$ cat config.mk
export PLATFORM = asap7
export DESIGN_NAME = btn_event
export DESIGN_NICKNAME = d
export VERILOG_FILES = /design/src/rtl/btn_event.sv
export SDC_FILE = /design/constraint.sdc
export NUM_CORES = 1
export LEC_CHECK = 0
export BUFFER_PORTS_ARGS = -buffer_cell BUFx2_ASAP7_75t_R
export CAP_MARGIN = 20
export CORE_MARGIN = 0.75
export CORE_UTILIZATION = 55
export CORNER = BC
export CTS_CLUSTER_DIAMETER = 5
export DETAILED_ROUTE_END_ITERATION = 12
export PLACE_DENSITY = 0.76
export SETUP_SLACK_MARGIN = 30.0
export SLEW_MARGIN = 15
export SYNTH_ARGS = -nofsm -noshare
export SYNTH_HDL_FRONTEND = slang
export SYNTH_SLANG_ARGS = --single-unit
$ cat constraint.sdc
# times in ps, capacitances in fF
create_clock -name clk_100Mhz -period 240 [get_ports clk_100Mhz]
set_input_delay 12 -clock clk_100Mhz [delete_from_list [all_inputs] [get_ports clk_100Mhz]]
set_output_delay 12 -clock clk_100Mhz [all_outputs]
set_load 0.5 [all_outputs]
$ cat src/rtl/btn_event.sv
// Button gesture classifier: turns a debounced level plus a 1 ms tick into
// single-cycle press/release/short/double/long/repeat event pulses.
module btn_event #(
    parameter int LONG_MS   = 1000,
    parameter int DOUBLE_MS = 300,
    parameter int REPEAT_MS = 200
) (
    input  logic clk_100Mhz,
    input  logic rst,
    input  logic tick,
    input  logic btn_db,
    output logic press_pulse,
    output logic release_pulse,
    output logic short_pulse,
    output logic double_pulse,
    output logic long_pulse,
    output logic repeat_pulse
);

    // state  | meaning
    // IDLE   | released, no gesture in progress
    // PRESS1 | first press held, timing toward long press
    // WAIT2  | released after a short press, double-click window open
    // PRESS2 | second press of a double click held, no long detection
    // LONG   | long hold, emitting auto-repeat
    typedef enum logic [2:0] {
        S_IDLE   = 3'd0,
        S_PRESS1 = 3'd1,
        S_WAIT2  = 3'd2,
        S_PRESS2 = 3'd3,
        S_LONG   = 3'd4
    } state_t;

    localparam logic [10:0] LONG_LAST   = 11'(LONG_MS - 1);
    localparam logic [10:0] DOUBLE_LAST = 11'(DOUBLE_MS - 1);
    localparam logic [10:0] REPEAT_LAST = 11'(REPEAT_MS - 1);

    state_t      state_q, state_d;
    logic [10:0] cnt_q, cnt_d;
    logic        btn_d_q;
    logic        press_q, press_d;
    logic        release_q, release_d;
    logic        short_q, short_d;
    logic        double_q, double_d;
    logic        long_q, long_d;
    logic        repeat_q, repeat_d;
    logic        rise, fall;

    assign rise = btn_db & ~btn_d_q;
    assign fall = ~btn_db & btn_d_q;

    always_comb begin
        state_d   = state_q;
        cnt_d     = cnt_q;
        press_d   = 1'b0;
        release_d = 1'b0;
        short_d   = 1'b0;
        double_d  = 1'b0;
        long_d    = 1'b0;
        repeat_d  = 1'b0;
        case (state_q)
            S_IDLE: begin
                if (rise) begin
                    state_d = S_PRESS1;
                    cnt_d   = '0;
                    press_d = 1'b1;
                end
            end
            // Edge checks come first so a coincident tick is neither counted
            // nor allowed to fire a timeout.
            S_PRESS1: begin
                if (fall) begin
                    state_d   = S_WAIT2;
                    cnt_d     = '0;
                    release_d = 1'b1;
                end else if (tick && cnt_q == LONG_LAST) begin
                    state_d = S_LONG;
                    cnt_d   = '0;
                    long_d  = 1'b1;
                end else if (tick) begin
                    cnt_d = cnt_q + 11'd1;
                end
            end
            S_WAIT2: begin
                if (rise) begin
                    state_d  = S_PRESS2;
                    cnt_d    = '0;
                    press_d  = 1'b1;
                    double_d = 1'b1;
                end else if (tick && cnt_q == DOUBLE_LAST) begin
                    state_d = S_IDLE;
                    cnt_d   = '0;
                    short_d = 1'b1;
                end else if (tick) begin
                    cnt_d = cnt_q + 11'd1;
                end
            end
            S_PRESS2: begin
                if (fall) begin
                    state_d   = S_IDLE;
                    cnt_d     = '0;
                    release_d = 1'b1;
                end
            end
            S_LONG: begin
                if (fall) begin
                    state_d   = S_IDLE;
                    cnt_d     = '0;
                    release_d = 1'b1;
                end else if (tick && cnt_q == REPEAT_LAST) begin
                    cnt_d    = '0;
                    repeat_d = 1'b1;
                end else if (tick) begin
                    cnt_d = cnt_q + 11'd1;
                end
            end
            default: begin
                state_d = S_IDLE;
                cnt_d   = '0;
            end
        endcase
    end

    always_ff @(posedge clk_100Mhz) begin
        if (rst) begin
            state_q   <= S_IDLE;
            cnt_q     <= '0;
            btn_d_q   <= 1'b0;
            press_q   <= 1'b0;
            release_q <= 1'b0;
            short_q   <= 1'b0;
            double_q  <= 1'b0;
            long_q    <= 1'b0;
            repeat_q  <= 1'b0;
        end else begin
            state_q   <= state_d;
            cnt_q     <= cnt_d;
            btn_d_q   <= btn_db;
            press_q   <= press_d;
            release_q <= release_d;
            short_q   <= short_d;
            double_q  <= double_d;
            long_q    <= long_d;
            repeat_q  <= repeat_d;
        end
    end

    assign press_pulse   = press_q;
    assign release_pulse = release_q;
    assign short_pulse   = short_q;
    assign double_pulse  = double_q;
    assign long_pulse    = long_q;
    assign repeat_pulse  = repeat_q;

endmodule

Yosys cells after proc, flatten, opt, wreduce, memory -nomap -nowiden
Index checks and enable logic that the tools add are counted.
- register bits: 21
- input bits: 4
- output and inout port bits: 6
- word-level logic and storage cells: 68
- add/sub/neg operators: 1
- eq/ne operators: 12
- mux-type cells: 22
- bitwise gates (word level): 9
- reduce and logical (&&, ||, !) cells: 15
- operator list (operator ; count):
    $mux W11 ; 9
    $pmux W11 S5 ; 1
    $mux W3 ; 6
    $pmux W3 S4 ; 1
    $reduce_or A3 Y1 ; 4
    $add A11 B1 Y11 const B ; 1
    $eq A11 B10 Y1 const B ; 1
    $eq A11 B8 Y1 const B ; 1
    $eq A11 B9 Y1 const B ; 1
    $reduce_or A2 Y1 ; 5
    $not A1 Y1 ; 7
    $eq A3 B2 Y1 const B ; 2
    $ne A3 B3 Y1 const B ; 2
    $mux W1 ; 5
    $ne A2 B2 Y1 const B ; 2
    $reduce_and A4 Y1 ; 1
    $eq A3 B1 Y1 const B ; 1
    $eq A3 B3 Y1 const B ; 1
    $logic_and A1 B1 Y1 ; 3
    $logic_not A3 Y1 ; 1
    $and A1 B1 Y1 ; 2
    $ne A2 B1 Y1 const B ; 1
    $reduce_and A2 Y1 ; 1

Longest topological paths before layout
Gate-level depths: netlist of the first run.
- word-level depth: 5
- depth in mapped cells: 7
- mapped depth without buffers: 5

Worst setup path after synthesis of the first run
No wires, ideal clock.
- path type: reg2reg
- start point: register cnt_q[7]
- end point: register cnt_q[4]
- library setup time: 6.4 ps
- arrival time: 198.4 ps
- setup slack: 35.1 ps
- stages on the path, launching flop included: 8
- cell sequence: DFFHQNx1 BUFx6f OR4x1 OR5x1 OA21x2 OR4x1 BUFx6f AND4x2
- word-level cells in the longest chain between the ends: 5
- elaborated cells on any way between the ends: 13
- classes of those cells: eq/ne (3); mux (7); reduce/logical (3)
- RTL lines (what ; line ; text):
    from (decl) ; 39 ; logic [10:0] cnt_q, cnt_d;
    from (signal assigned) ; 137 ; cnt_q <= cnt_d;
    $eq A11 B8 Y1 (tied with other cells) ; 110 ; end else if (tick && cnt_q == REPEAT_LAST) begin
    $logic_and A1 B1 Y1 (on tied branches) ; 110, 76, 90 ;
    $mux W11 (on tied branches) ; 110, 76, 90 ;
    $mux W11 (on tied branches) ; 106, 72, 85 ;
    $pmux W11 S5 * ; 61 ; case (state_q)
Every way passes the cells marked *; elsewhere a longest branch is shown, timed or not.
A chain may end at the register's enable or synchronous reset.

Worst setup path in the final report of the first run
- start point: register cnt_q[8]
- end point: register cnt_q[0]
Same word-level chain as after synthesis.

==> results.yml, run 1 <==
synthesis:
  ys_ff_latch: 21
  syn_nets: 156
  synth_area_sq_um: 18.1
  syn-instance-count: 152
  synth_cell_types: 27
  synth_flop_cell: "DFFHQNx1"
  seq_area_frac_synth: 0.338
  synth.avg_cell_area_sq_um: 0.119
  synth-async-reset-ratio: 0
  yosysWarnings: 1
layout:
  multi_input_area_sq_um: 10.1
  drive_gt1_frac: 0.323
  fillers: 164
  area.sequential_sq_um: 6.14
  antenna_cells: 0
  final_common_cell: "INVx1"
  finalNetCount: 169
  mostFrequentLayoutCells: "22 x INVx1, 20 x DFFHQNx1, 16 x BUFx2"
  fin_util: 0.620
  finalInstanceArea_sq_um: 20.1
  area_delta_synth_final_pct: 10.9
sta:
  setup_viol: 0
  min_period_over_period: 0.853
  fin_worst_skew_ps: 2.41
  rsz0062_at_grt: "false"
  worst_slew_margin_rel: 0.736
  hold_ws_ps: 4.91
  finalSetupTns_ps: 0
  fmax_mhz: 4880
  final_hold_viol_count: 0
  finalCriticalPeriod_ps: 205
  drv_slew: 0
  finalWorstSetupSlack_ps: 35.2
  tightest_slew_ps: 84.5
clock_network:
  clkTransAtPathRegs_ps: 25
  h-tree-depth: 1
  clk_latency_ps: 34
  cts_tree: "built"
  clockBufferDepth: 2
  numCtsBuffers: 3
  cts_root_buffer: "BUFx2"
  cts_sinks: 21
routing:
  finalWirelength_um: 313
  m3_wirelength_um: 159
  first_pass_iters: 2
  drt-initial-drc-count: 22
  dr_wl_m4_um: 33
  drc: 0
  num_vias: 1395
  viasPerCell: 6.77
  wl_per_cell_um: 1.52
  ant_nets: 0
  wl_m2_um: 114
worst_hold_path:
  hold_class: "input pin to flip-flop"
grt:
  grt_max_degree: 18
  overflow: 0
  gr-usage-m2: 0.180
  use_m4: 0.0172
  grt_pass1_wl_um: 518
  grt_use_total: 0.0780
  gr-max-usage-layer: "M2"
  grt_pass1_vias: 1223
  grt_use_m3: 0.159
floorplan:
  fp-row-count: 21
  ios: 10
  start_util: 0.559
  design.core.area_sq_um: 32.5
  die_area_sq_um: 52.4
  chipHeight_um: 7.24
  die_w_um: 7.24
critical_path:
  timing.critical_path.to_type: "flip-flop"
  worstPathMaxFanout: 10
  slowest_delay_ps: 50
  path_depth: 5
  cp_top_family: "simple AND/OR/NAND/NOR gates"
  path_cells: "OR4x1 -> OR5x1 -> OA21x2 -> OR4x2 -> AND3x2"
  crit_path_end: "cnt_q[0]$_SDFFE_PP0P_"
  r2r_start: "cnt_q[8]$_SDFFE_PP0P_"
  worst-r2r-setup-slack_ps: 35
  worstSetupPathType: "flip-flop to flip-flop"
  startpoint_type: "flip-flop"
  r2r-end: "cnt_q[0]$_SDFFE_PP0P_"
  arrival_ps: 240
  path_buf_inv: 0
  critPathSlowestCell: "DFFHQNx2"
  rr_worst_depth: 5
  cp-startpoint: "cnt_q[8]$_SDFFE_PP0P_"
  cp.required_ps: 275
placement:
  place.gp.congestion: 0.516
  dpl_worst_slack_ps: 23.1
  portBuffers: 9
  dp_hpwl_um: 233
  place_area_sq_um: 19.4
run:
  max_cap_viol_count: 0
pwr:
  power.leakage_uw: 0.0127
  power_density_nw_per_um2: 16900
  max-vdd-ir-drop_v: 0.00664
run_status:
  outcome: "complete, no violations"
[metrics by stage]
| stage | std cells | total power (uW) |
|---|---|---|
| global placement | 197 | 279 |
| CTS | 204 | 340 |
| global route | 206 | 350 |
| floorplan | 152 | 277 |
| finish | 206 | 341 |
| detailed placement | 197 | 280 |
[sequential cells by signal, indices dropped and copies added (netlist names)]
signal and cells:
cnt_q 11, state_q 3, btn_d_q 1, double_pulse 1, long_pulse 1, press_pulse 1, release_pulse 1, repeat_pulse 1
short_pulse 1
[cell families after synthesis]
group | synth area share
xor+xnor | 0.0265
flops | 0.338
buf+inv | 0.106
simple gates | 0.382
compound gates | 0.148
[worst min path at each step]
stage / start / endpoint / slack (ps) / cells after the start
floorplan: btn_db / btn_d_q$_SDFF_PP0_ / 15 / 1
global placement: rst / cnt_q[9]$_SDFFE_PP0P_ / 27 / 2
detailed placement: rst / cnt_q[9]$_SDFFE_PP0P_ / 26 / 2
CTS: btn_db / btn_d_q$_SDFF_PP0_ / 4 / 3
global route: btn_db / btn_d_q$_SDFF_PP0_ / 4 / 3
finish: btn_db / btn_d_q$_SDFF_PP0_ / 5 / 3
[synthesized netlist by cell type (6+ instances only)]
cell type	number	share of area
AND3x1	7	0.034
AO21x1	8	0.039
NAND2x1	8	0.039
DFFHQNx1	21	0.34
INVx1	22	0.053
OR4x1	7	0.039
NOR2x1	7	0.034
AND2x2	7	0.034
AND4x1	6	0.034
AND4x2	7	0.045
OR3x1	6	0.029
BUFx2	6	0.024
OAI21x1	8	0.051
[timing repair]
action / CTS / global route
hold buffers: 3 / 0
endpoints found under the hold margin: 6 / 0
pin swaps: 0 / 1
gates resized for setup: 1 / 1
gates cloned: 0 / 0
setup buffers: 0 / 2
setup endpoints to repair: 10 / 10
[worst reg2reg max path: stages, from the launching register on]
cell      delay [ps]
DFFHQNx2          50
OR4x1             33
OR5x1             42
OA21x2            22
OR4x2             39
AND3x2            20
[cell type report]
cell class / instances / share of cell area
Inverter: 22 / 0.0478
Clock buffer: 4 / 0.0145
Sequential cell: 21 / 0.305
Multi-Input combinational cell: 99 / 0.502
Timing Repair Buffer: 18 / 0.0696
Tap cell: 42 / 0.0609
[routing by layer]
metal,share of wire,vias up
M7,0,-
M6,0,0
M5,0.016,0
M4,0.11,9
M3,0.51,94
M2,0.36,734
M1,-,558
[where the power goes]
part / leakage [uW] / internal [uW] / switching (uW)
sequential: 0.00349 / 146 / 12.6
combinational: 0.00903 / 56.0 / 64.6
clock: 0.000174 / 22.4 / 39.7
(Power assumes the default switching activity.)
==> run 2, diff against run 1 <==
--- a/config.mk
+++ b/config.mk
@@ -5,7 +5,7 @@
 export SDC_FILE = /design/constraint.sdc
 export NUM_CORES = 1
 export LEC_CHECK = 0
-export BUFFER_PORTS_ARGS = -buffer_cell BUFx2_ASAP7_75t_R
+export BUFFER_PORTS_ARGS = -buffer_cell BUFx3_ASAP7_75t_R
 export CAP_MARGIN = 20
 export CORE_MARGIN = 0.75
 export CORE_UTILIZATION = 55
==> run 2 against run 1 <==
Compared with the run above: non-clock buffer count fell by 2; design area rose by 0.22%; fmax fell by 0.18%; final cell count fell by 0.49%; sequential cell count did not move.
==> results.yml, run 2 (synthesis gave the netlist of run 1 again) <==
routing:
  wl_per_cell_um: 1.55
  drt-initial-drc-count: 37
  num_vias: 1326
  first_pass_iters: 3
  finalWirelength_um: 318
  ant_nets: 0
  drc: 0
  viasPerCell: 6.47
critical_path:
  path_cells: "OR4x1 -> OR5x1 -> OA21x2 -> OR4x1 -> AO32x1"
  startpoint_type: "flip-flop"
  slowest_delay_ps: 51
  worst-r2r-setup-slack_ps: 35
  arrival_ps: 240
  cp.required_ps: 275
  rr_worst_depth: 5
  r2r-end: "state_q[1]$_SDFFE_PP0P_"
  worstPathMaxFanout: 5
  critPathSlowestCell: "DFFHQNx1"
  r2r_start: "cnt_q[8]$_SDFFE_PP0P_"
  timing.critical_path.to_type: "flip-flop"
  worstSetupPathType: "flip-flop to flip-flop"
  cpMostUsedCell: "OR4x1"
floorplan:
  fp-row-count: 21
  die_w_um: 7.24
  die_area_sq_um: 52.4
  ios: 10
  design.core.area_sq_um: 32.5
  chipHeight_um: 7.24
  start_util: 0.559
placement:
  dpl_worst_slack_ps: 22.7
  place.gp.congestion: 0.516
  dp.cells: 197
  portBuffers: 9
  dp_hpwl_um: 233
  place_area_sq_um: 19.5
sta:
  fin_worst_skew_ps: 2.20
  finalSetupTns_ps: 0
  finalCriticalPeriod_ps: 205
  finalWorstSetupSlack_ps: 34.8
  worst_slew_margin_rel: 0.723
  hold_ws_ps: 2.41
  final_hold_viol_count: 0
  setup_viol: 0
  rsz0062_at_grt: "true"
  drv_slew: 0
  fmax_mhz: 4870
  min_period_over_period: 0.855
  tightest_slew_ps: 88.6
worst_hold_path:
  hold_class: "input pin to flip-flop"
  whs_path_depth: 3
  holdCritStartpoint: "btn_db"
  min_to: "btn_d_q$_SDFF_PP0_"
clock_network:
  cts_setup_buffers: 0
  cts_tree: "built"
  clkTransAtPathRegs_ps: 26
  numCtsBuffers: 3
  cts_root_buffer: "BUFx2"
  h-tree-depth: 1
  cts_sinks: 21
  clockBufferDepth: 2
  clk_latency_ps: 35
layout:
  regMostFlops: "cnt_q"
  area.sequential_sq_um: 6.12
  antenna_cells: 0
  fillers: 173
  finalInstanceArea_sq_um: 20.2
  reg_top3: "cnt_q x11, state_q x3"
  largest_register_ffs: 11
  mostFrequentLayoutCells: "22 x INVx1, 21 x DFFHQNx1, 13 x BUFx3"
  area_delta_synth_final_pct: 11.2
  final_common_cell: "INVx1"
  drive_gt1_frac: 0.307
  multi_input_area_sq_um: 10.2
  finalNetCount: 168
  instances_no_fill: 205
grt:
  grt_use_m3: 0.152
  gr-usage-m2: 0.189
  grt_max_degree: 18
  use_m4: 0.0155
  grt_pass1_vias: 1212
  grt_pass1_wl_um: 519
  gr-max-usage-layer: "M2"
  overflow: 0
  grt_use_total: 0.0790
run:
  max_cap_viol_count: 0
pwr:
  power_density_nw_per_um2: 17300
  max-vdd-ir-drop_v: 0.00855
  power.leakage_uw: 0.0127
run_status:
  outcome: "complete, no violations"
run 2: critical path: cells and delay by family, from the launching register on:
| family | cells | cell delay, ps |
|---|---|---|
| simple gates | 3 | 106 |
| compound gates | 2 | 48 |
| flops | 1 | 51 |
run 2: metrics by stage:
step / power, uW / util
final: 349 / 0.621
after global routing: 359 / 0.621
after CTS: 342 / 0.618
after detailed placement: 281 / 0.602
after global placement: 280 / 0.602
after floorplan: 277 / -
run 2: timing repair:
| action | in CTS | in global routing |
|---|---|---|
| hold buffers | 3 | 0 |
| endpoints found under the setup margin | 10 | 10 |
| cloned | 0 | 1 |
| gates resized for setup | 1 | 0 |
| pin swaps | 0 | 1 |
| endpoints found under the hold margin | 7 | 0 |
run 2: report_power, final:
part           switching [uW]  total [uW]  internal, uW
combinational            68.1         128          59.5
sequential               12.6         158           146
clock                    40.5        62.9          22.4
total                     121         349           227
run 2: routing by layer:
metal  vias to the layer above  routed length, um  share of wire
M7                           -                  0              0
M6                           0                  0              0
M5                           0                  6          0.019
M4                           7                 30          0.094
M3                          70                153           0.48
M2                         690                128           0.40
M1                         559                  -              -
run 2: area by class of cell:
| class | instances | area share |
|---|---|---|
| Clock buffer | 4 | 0.0145 |
| Inverter | 22 | 0.0477 |
| Multi-Input combinational cell | 100 | 0.506 |
| Sequential cell | 21 | 0.304 |
| Tap cell | 42 | 0.0607 |
| Timing Repair Buffer | 16 | 0.0672 |
run 2: how the worst max path moves through the flow:
| stage | slack [ps] | startpoint | cells past startpoint | endpoint |
|---|---|---|---|---|
| 2_1_floorplan | 35 | cnt_q[7]$_SDFFE_PP0P_ | 7 | cnt_q[4]$_SDFFE_PP0P_ |
| 3_3_place_gp | 26 | cnt_q[8]$_SDFFE_PP0P_ | 5 | cnt_q[1]$_SDFFE_PP0P_ |
| 3_5_place_dp | 23 | cnt_q[8]$_SDFFE_PP0P_ | 5 | cnt_q[7]$_SDFFE_PP0P_ |
| 4_1_cts | 31 | cnt_q[8]$_SDFFE_PP0P_ | 5 | cnt_q[0]$_SDFFE_PP0P_ |
| 5_1_grt | 30 | cnt_q[8]$_SDFFE_PP0P_ | 5 | state_q[1]$_SDFFE_PP0P_ |
| 6_report | 35 | cnt_q[8]$_SDFFE_PP0P_ | 5 | state_q[1]$_SDFFE_PP0P_ |
==> run 3, diff against run 2 <==
--- a/config.mk
+++ b/config.mk
@@ -12,6 +12,7 @@
 export CORNER = BC
 export CTS_CLUSTER_DIAMETER = 5
 export DETAILED_ROUTE_END_ITERATION = 12
+export MAX_ROUTING_LAYER = M5
 export PLACE_DENSITY = 0.76
 export SETUP_SLACK_MARGIN = 30.0
 export SLEW_MARGIN = 15
==> run 3 against run 2 <==
Compared with the run above: clock-buffer cell count did not move; design area did not move; highest routed layer unchanged; final cell count did not move; first-iteration DRC count fell by 16%.
==> results.yml, run 3 (synthesis gave the netlist of run 1 again) <==
sta:
  setup_viol: 0
  tightest_slew_ps: 86.4
  finalSetupTns_ps: 0
  fmax_mhz: 4890
  drv_slew: 0
  finalCriticalPeriod_ps: 204
  rsz0062_at_grt: "false"
  min_period_over_period: 0.851
  hold_ws_ps: 3.26
  fin_worst_skew_ps: 2.52
  worst_slew_margin_rel: 0.730
  final_hold_viol_count: 0
placement:
  place.gp.congestion: 0.537
  dp_hpwl_um: 232
  portBuffers: 9
floorplan:
  ios: 10
  chipHeight_um: 7.24
  design.core.area_sq_um: 32.5
  fp-row-count: 21
  die_w_um: 7.24
  die_area_sq_um: 52.4
  start_util: 0.559
critical_path:
  startpoint_type: "flip-flop"
  cp.required_ps: 274
  arrival_ps: 239
  worstPathMaxFanout: 5
  worstSetupPathType: "flip-flop to flip-flop"
  timing.critical_path.to_type: "flip-flop"
routing:
  num_vias: 1368
  first_pass_iters: 2
  wl_per_cell_um: 1.54
  drc: 0
  drt-initial-drc-count: 31
  viasPerCell: 6.67
  ant_nets: 0
  finalWirelength_um: 316
clock_network:
  cts_tree: "built"
  clkTransAtPathRegs_ps: 26
  cts_setup_buffers: 0
  h-tree-depth: 1
  cts_root_buffer: "BUFx2"
  numCtsBuffers: 3
  cts_sinks: 21
  clockBufferDepth: 2
  clk_latency_ps: 35
layout:
  antenna_cells: 0
  regMostFlops: "cnt_q"
  multi_input_area_sq_um: 10.2
  area_delta_synth_final_pct: 11.2
  finalNetCount: 168
  drive_gt1_frac: 0.307
  fillers: 172
  mostFrequentLayoutCells: "22 x INVx1, 21 x DFFHQNx1, 13 x BUFx3"
  largest_register_ffs: 11
  final_common_cell: "INVx1"
  area.sequential_sq_um: 6.12
  reg_top3: "cnt_q x11, state_q x3"
run_status:
  outcome: "complete, no violations"
run:
  max_cap_viol_count: 0
grt:
  grt_pass1_vias: 1204
  overflow: 0
  grt_max_degree: 18
  grt_use_total: 0.101
  grt_pass1_wl_um: 511
pwr:
  power_density_nw_per_um2: 17300
  max-vdd-ir-drop_v: 0.00674
  power.leakage_uw: 0.0127
worst_hold_path:
  hold_class: "input pin to flip-flop"
==> run 3: cell type report <==
class | instances | area share
Clock buffer | 4 | 0.0145
Multi-Input combinational cell | 100 | 0.506
Tap cell | 42 | 0.0607
Sequential cell | 21 | 0.304
Inverter | 22 | 0.0477
Timing Repair Buffer | 16 | 0.0672
==> run 3: worst paths after layout <==
path | start | to | slack [ps] | depth (start not counted)
worst min register to register | cnt_q[8]$_SDFFE_PP0P_ | cnt_q[8]$_SDFFE_PP0P_ | 53 | 2
worst max-delay path | cnt_q[8]$_SDFFE_PP0P_ | state_q[1]$_SDFFE_PP0P_ | 36 | 5
worst max register to register | cnt_q[8]$_SDFFE_PP0P_ | state_q[1]$_SDFFE_PP0P_ | 36 | 5
worst min-delay path | btn_db | btn_d_q$_SDFF_PP0_ | 3 | 3
==> run 3: worst max-delay path, cell delays in order (launching register included) <==
cell and delay, ps:
DFFHQNx1 50, OR4x1 34, OR5x1 41, OA21x2 23, OR4x1 30, AO32x1 25
==> run 3: through the flow <==
stage / util / instance area (sq um) / worst slack [ps] / std cells / total power (uW)
6_report: 0.621 / 20.2 / 35.7 / 205 / 349
3_3_place_gp: 0.602 / 19.5 / 26.1 / 197 / 280
4_1_cts: 0.618 / 20.1 / 31.5 / 204 / 342
2_1_floorplan: - / 18.1 / 35.1 / 152 / 277
3_5_place_dp: 0.602 / 19.5 / 23.7 / 197 / 281
5_1_grt: 0.621 / 20.2 / 30.4 / 205 / 359
==> run 3: repair_timing <==
action                                  in CTS  in global routing
pin swaps                                    0                  1
endpoints found under the setup margin      10                 10
gates cloned                                 0                  1
gates resized for setup                      1                  0
hold endpoints to repair                     7                  0
hold buffers                                 3                  0
==> run 3: where the power goes <==
part | internal (uW) | switching (uW)
sequential | 146 | 12.7
clock | 22.4 | 39.9
combinational | 59.5 | 68.6
total | 227 | 121
==> run 3: per-layer routing <==
layer | wire length [um] | part of all wire | global-route usage
M2 | 127 | 0.40 | 0.188
M3 | 151 | 0.48 | 0.152
M4 | 32 | 0.10 | 0.0155
M5 | 4 | 0.013 | 0.0199
M6 | 0 | 0 | -
M7 | 0 | 0 | -
